`config.mk`:
```
export PLATFORM = ihp-sg13g2
export DESIGN_NAME = qpsk_demod
export DESIGN_NICKNAME = d
export VERILOG_FILES = /design/src/rtl/qpsk_demod.sv
export SDC_FILE = /design/constraint.sdc
export NUM_CORES = 2
export LEC_CHECK = 0
export BUFFER_PORTS_ARGS = -buffer_cell sg13g2_buf_2
export CAP_MARGIN = 20
export CORE_MARGIN = 20
export CORE_UTILIZATION = 37
export CTS_CLUSTER_DIAMETER = 80
export DETAILED_ROUTE_END_ITERATION = 8
export PLACE_DENSITY = 0.48
export SETUP_SLACK_MARGIN = 0.1
export SLEW_MARGIN = 5
export SYNTH_ARGS = -nofsm -noshare
export SYNTH_HDL_FRONTEND = slang
export SYNTH_SLANG_ARGS = --single-unit
```
`constraint.sdc`:
```
create_clock -name clk -period 5.7 [get_ports clk]
set_input_delay 1.14 -clock clk [delete_from_list [all_inputs] [get_ports clk]]
set_output_delay 1.14 -clock clk [all_outputs]
set_load 0.02 [all_outputs]
```
`src/rtl/qpsk_demod.sv`:
```
// QPSK demodulator: mixes the received samples with local sine/cosine, integrates over one
// symbol, takes sign decisions and serializes the two decided bits (sine branch first).
module qpsk_demod #(
   parameter int unsigned SPS = 16
) (
   input  logic               clk,
   input  logic               rst,
   input  logic               en,
   input  logic signed [15:0] sig_in,
   input  logic signed [15:0] sine_in,
   input  logic signed [15:0] cosine_in,
   input  logic               sym_sync,
   output logic               elojel_sin,
   output logic               elojel_cos,
   output logic               sym_valid,
   output logic               adat_ki,
   output logic               bit_valid
);

   localparam int unsigned CntW = $clog2(SPS);
   localparam logic [CntW-1:0] CntMax = CntW'(SPS - 1);

   typedef enum logic [0:0] {SerIdle, SerCos} ser_e;

   logic signed [31:0] prod_i_q, prod_q_q;
   logic               p_vld;
   logic signed [39:0] acc_i_q, acc_q_q;
   logic signed [39:0] ext_i, ext_q, sum_i, sum_q;
   logic [CntW-1:0]    cnt_q;
   ser_e               ser_q, ser_d;
   logic               adat_d, bit_valid_d;

   // Stage 1: full-precision mixer products
   always_ff @(posedge clk) begin
      if (!rst) begin
         prod_i_q <= '0;
         prod_q_q <= '0;
         p_vld    <= 1'b0;
      end else begin
         p_vld <= en;
         if (en) begin
            prod_i_q <= 32'(sig_in) * 32'(sine_in);
            prod_q_q <= 32'(sig_in) * 32'(cosine_in);
         end
      end
   end

   always_comb begin
      ext_i = 40'(prod_i_q);
      ext_q = 40'(prod_q_q);
      sum_i = acc_i_q + ext_i;
      sum_q = acc_q_q + ext_q;
   end

   // Stage 2: integrate-and-dump; sym_sync drops the in-flight product
   always_ff @(posedge clk) begin
      if (!rst) begin
         cnt_q      <= '0;
         acc_i_q    <= '0;
         acc_q_q    <= '0;
         elojel_sin <= 1'b0;
         elojel_cos <= 1'b0;
         sym_valid  <= 1'b0;
      end else begin
         sym_valid <= 1'b0;
         if (sym_sync) begin
            cnt_q   <= '0;
            acc_i_q <= '0;
            acc_q_q <= '0;
         end else if (p_vld) begin
            acc_i_q <= (cnt_q == '0) ? ext_i : sum_i;
            acc_q_q <= (cnt_q == '0) ? ext_q : sum_q;
            if (cnt_q == CntMax) begin
               cnt_q      <= '0;
               elojel_sin <= ~sum_i[39];
               elojel_cos <= ~sum_q[39];
               sym_valid  <= 1'b1;
            end else begin
               cnt_q <= cnt_q + 1'b1;
            end
         end
      end
   end

   always_comb begin
      ser_d       = ser_q;
      adat_d      = adat_ki;
      bit_valid_d = 1'b0;
      unique case (ser_q)
         SerIdle: begin
            if (sym_valid) begin
               adat_d      = elojel_sin;
               bit_valid_d = 1'b1;
               ser_d       = SerCos;
            end
         end
         SerCos: begin
            adat_d      = elojel_cos;
            bit_valid_d = 1'b1;
            ser_d       = SerIdle;
         end
         default: ser_d = SerIdle;
      endcase
   end

   always_ff @(posedge clk) begin
      if (!rst) begin
         ser_q     <= SerIdle;
         adat_ki   <= 1'b0;
         bit_valid <= 1'b0;
      end else begin
         ser_q     <= ser_d;
         adat_ki   <= adat_d;
         bit_valid <= bit_valid_d;
      end
   end

endmodule

```
==> impl_metrics.py <==
metrics = {
    "global_route": {
        "antenna_found_initial": 1,
        "track_usage_pct": 8.77,
        "grt_pass1_wl_mm": 239,
        "grt_start_max_net_pins": 17,
        "grt-ovfl-total": 0,
        "grt_pass1_vias": 38000,
    },
    "clock_network": {
        "h-tree-depth": 5,
        "insertion_delay_ns": 0.30,
        "numCtsBuffers": 49,
        "clock_sinks": 155,
        "root_buffer": "buf_16",
        "cts_hold_buf": 0,
        "cts_tree": "done",
        "max-clock-path-buffers": 3,
        "cts.clk_slew.worst_paths_ns": 0.02,
    },
    "timing": {
        "tightest_slew_ns": 0.681,
        "fin_crit_sh_pct": 93.5,
        "final_max_slew_viol_count": 0,
        "fin_setup_tns_ns": 0,
        "post-route-min-period_ns": 5.33,
        "final_hold_viol_count": 0,
        "max_slew_margin_pct": 72.8,
        "finalSetupViolations": 0,
        "rsz0062_at_grt": "yes",
        "fin_skew_ns": 0.0129,
        "drv_fanout": 1,
        "max_clock_freq_ghz": 0.188,
        "hold_ws_ns": 0.296,
        "fin_ws_ns": 0.369,
    },
    "worst_setup_path": {
        "critPathArrivalTime_ns": 5.51,
        "critPathRequiredTime_ns": 5.88,
        "critPathMaxFanout": 8,
        "path_common_cell": "a21oi_2",
        "end_kind": "register",
        "reg2reg_from": "prod_q_q[0]$_SDFFE_PN0P_",
        "r2r_end": "elojel_cos$_SDFFE_PN0P_",
        "crit_end": "prod_i_q[31]$_SDFFE_PN0P_",
        "crit_type": "in -> reg",
        "slowest_stage": "a221oi_1",
        "cp-start-kind": "primary input",
        "r2r_slack_ns": 0.82,
        "crit_start": "sig_in[1]",
        "max_stage_delay_ns": 0.29,
        "reg2reg_depth": 30,
    },
    "die": {
        "die_width_microns": 470,
        "ioPinCount": 57,
        "fp-row-count": 112,
        "core_sq_um": 182000,
        "start_util_pct": 37.6,
        "die_y_microns": 470,
        "die-area_sq_um": 221000,
        "nWellTaps": 0,
    },
    "pwr": {
        "power_density_nw_per_um2": 222,
        "p_switching_mw": 7.35,
        "p_leak_nw": 7140,
        "power.share.clock_pct": 10.9,
        "p_int_mw": 8.39,
        "p_total_mw": 15.7,
        "sequentialPowerShare_pct": 12.2,
        "pwr-share-comb_pct": 76.9,
        "ir_drop_v": 0.0204,
        "switching_share_pct": 46.7,
    },
    "cells_and_area": {
        "fin_area_sq_um": 71000,
        "nets": 6575,
        "area_growth_pct": 3.97,
        "drive_gt1_share_pct": 3.95,
        "final.fill_count": 12200,
        "diodes": 0,
    },
    "drt": {
        "drt_iter0_markers": 1611,
        "ant_nets": 0,
        "dr.pass1.iters": 5,
        "avgViaCountPerCell": 5.91,
        "drc": 0,
        "wire_per_inst_microns": 23.7,
        "routed_wl_mm": 155,
        "vias": 38600,
    },
    "synth": {
        "ys_warn_count": 1,
        "synth_compound_area_share_pct": 21.6,
        "yosysSeqAreaShare_pct": 11.1,
        "synth-xor-area-share_pct": 23.8,
        "syn_inst": 6271,
        "synthFlopType": "dfrbpq_1",
        "synth_cell_type_count": 37,
        "synthMuxAreaShare_pct": 1.89,
        "synth_comb_area_leader": "simple AND/OR/NAND/NOR gates",
        "avgSynthCellArea_sq_um": 10.9,
        "synth_seq_cells": 155,
        "netlist_area_sq_um": 68300,
        "synth-simple-area-share_pct": 30.7,
    },
    "placed_design": {
        "hpwl_mm": 131,
        "port_buffers": 56,
        "gp_congestion": 0.489,
        "place_area_sq_um": 68300,
        "dp_slack_ns": 0.00921,
    },
    "run_status": {
        "status": "finished with violations",
        "failed_checks": "max-fanout violations",
    },
    "min_path": {
        "holdCritPathClass": "reg -> reg",
        "min_from": "ser_q$_SDFF_PP0_",
    },
    "flow_run": {
        "drv_cap": 0,
    },
}
[power groups by stage]
stage / sequential (mW) / combinational, mW / clock, mW
floorplan: 1.81 / 10.0 / 0
finish: 1.92 / 12.1 / 1.72
CTS: 1.93 / 12.0 / 1.75
global route: 1.95 / 13.7 / 1.80
detailed placement: 1.94 / 11.9 / 0
global placement: 1.94 / 11.8 / 0
[worst min-delay path by stage]
stage,slack [ns],cells after the start,end
4_1_cts,0.30,1,ser_q$_SDFF_PP0_
5_1_grt,0.31,1,ser_q$_SDFF_PP0_
3_5_place_dp,0.29,1,ser_q$_SDFF_PP0_
2_1_floorplan,0.29,2,acc_i_q[15]$_SDFFE_PP0P_
3_3_place_gp,0.29,1,ser_q$_SDFF_PP0_
6_report,0.30,1,ser_q$_SDFF_PP0_
[logic make-up (layout without fill, tap and decap cells)]
family | Yosys count | count (layout)
and+or+nand+nor | 2564 | 2564
AOI/OAI and AO/OA | 1501 | 1501
xor gates and xnor gates | 1119 | 1119
buffers and inverters | 860 | 961
DFF | 155 | 155
muxes | 71 | 71
other | 1 | 155
[cell type report]
cell class                 count  area [sq um]  area share (%)
multi-input combinational   5255         53300            75.0
sequential                   155          7590            10.7
timing repair buffer         719          5730            8.07
clock buffer                  49          2220            3.13
tie                          155          1120            1.58
inverter                     188          1030            1.44
clock inverter                 5          27.2          0.0383
[placed cells by master, fill, tap and decap left out, types with 68 or more instances in the layout]
cell / Yosys / layout
a21o_1: 125 / 125
a21oi_1: 473 / 469
a22oi_1: 160 / 160
and2_1: 196 / 196
buf_1: 456 / 548
buf_2: 113 / 155
dfrbpq_1: 155 / 155
inv_1: 187 / 192
mux2_1: 71 / 71
nand2_1: 968 / 965
nand2b_1: 140 / 140
nand3_1: 109 / 109
nor2_1: 603 / 603
nor2b_1: 129 / 129
nor3_1: 71 / 68
o21ai_1: 668 / 668
or2_1: 167 / 167
tiehi: 1 / 155
xnor2_1: 856 / 856
xor2_1: 263 / 263
[synthesized netlist by cell type, types with 25 or more instances]
| master | number | area, sq um |
|---|---|---|
| nand2_1 | 968 | 7030 |
| xnor2_1 | 856 | 12400 |
| xor2_1 | 263 | 3820 |
| and2_1 | 196 | 1780 |
| or3_1 | 25 | 318 |
| o21ai_1 | 668 | 6060 |
| nand4_1 | 65 | 708 |
| nor2_1 | 603 | 4380 |
| nor3_1 | 71 | 644 |
| buf_4 | 57 | 827 |
| nor2b_1 | 129 | 1170 |
| inv_1 | 187 | 1020 |
| a22oi_1 | 160 | 1740 |
| buf_8 | 37 | 873 |
| nand3_1 | 109 | 989 |
| dfrbpq_1 | 155 | 7590 |
| or2_1 | 167 | 1520 |
| nand2b_1 | 140 | 1270 |
| a21o_1 | 125 | 1590 |
| a21oi_1 | 473 | 4290 |
| buf_2 | 113 | 1030 |
| mux2_1 | 71 | 1290 |
| a221oi_1 | 60 | 871 |
| buf_1 | 456 | 3310 |
[flip-flops by register name, indices dropped and copies added (netlist names)]
| name | flops |
|---|---|
| acc_q_q | 40 |
| elojel_cos | 1 |
| acc_i_q | 40 |
| sym_valid | 1 |
| prod_q_q | 32 |
| cnt_q | 4 |
| adat_ki | 1 |
| ser_q | 1 |
| elojel_sin | 1 |
| bit_valid | 1 |
| prod_i_q | 32 |
| p_vld | 1 |
[metal layers]
layer	routed length (microns)	vias up	GRT usage [%]	share of wire, %
Metal1	-	20900	-	-
Metal2	71400	17100	18.1	46
Metal3	80500	566	17.0	52
Metal4	2960	4	0.0168	1.9
Metal5	14	-	0	0.0090
[per-stage QoR]
| stage | util, % | cells |
|---|---|---|
| finish | 39.1 | 6526 |
| global route | 39.1 | 6526 |
| CTS | 38.8 | 6479 |
| detailed placement | 37.6 | 6425 |
| global placement | 37.6 | 6425 |
| floorplan | - | 6425 |
[worst max-delay path: cells and delay by family]
kind	cells	cell delay, ns
xor+xnor	7	1.01
simple gates	4	0.48
buf+inv	5	0.59
compound gates	19	2.30
[what timing repair did]
| item | CTS | global route |
|---|---|---|
| hold endpoints to repair | 0 | 0 |
| gates resized for setup | 0 | 26 |
| setup buffers | 0 | 47 |
| setup endpoints to repair | 0 | 9 |
No activity file was read; power rests on OpenSTA's default activity.
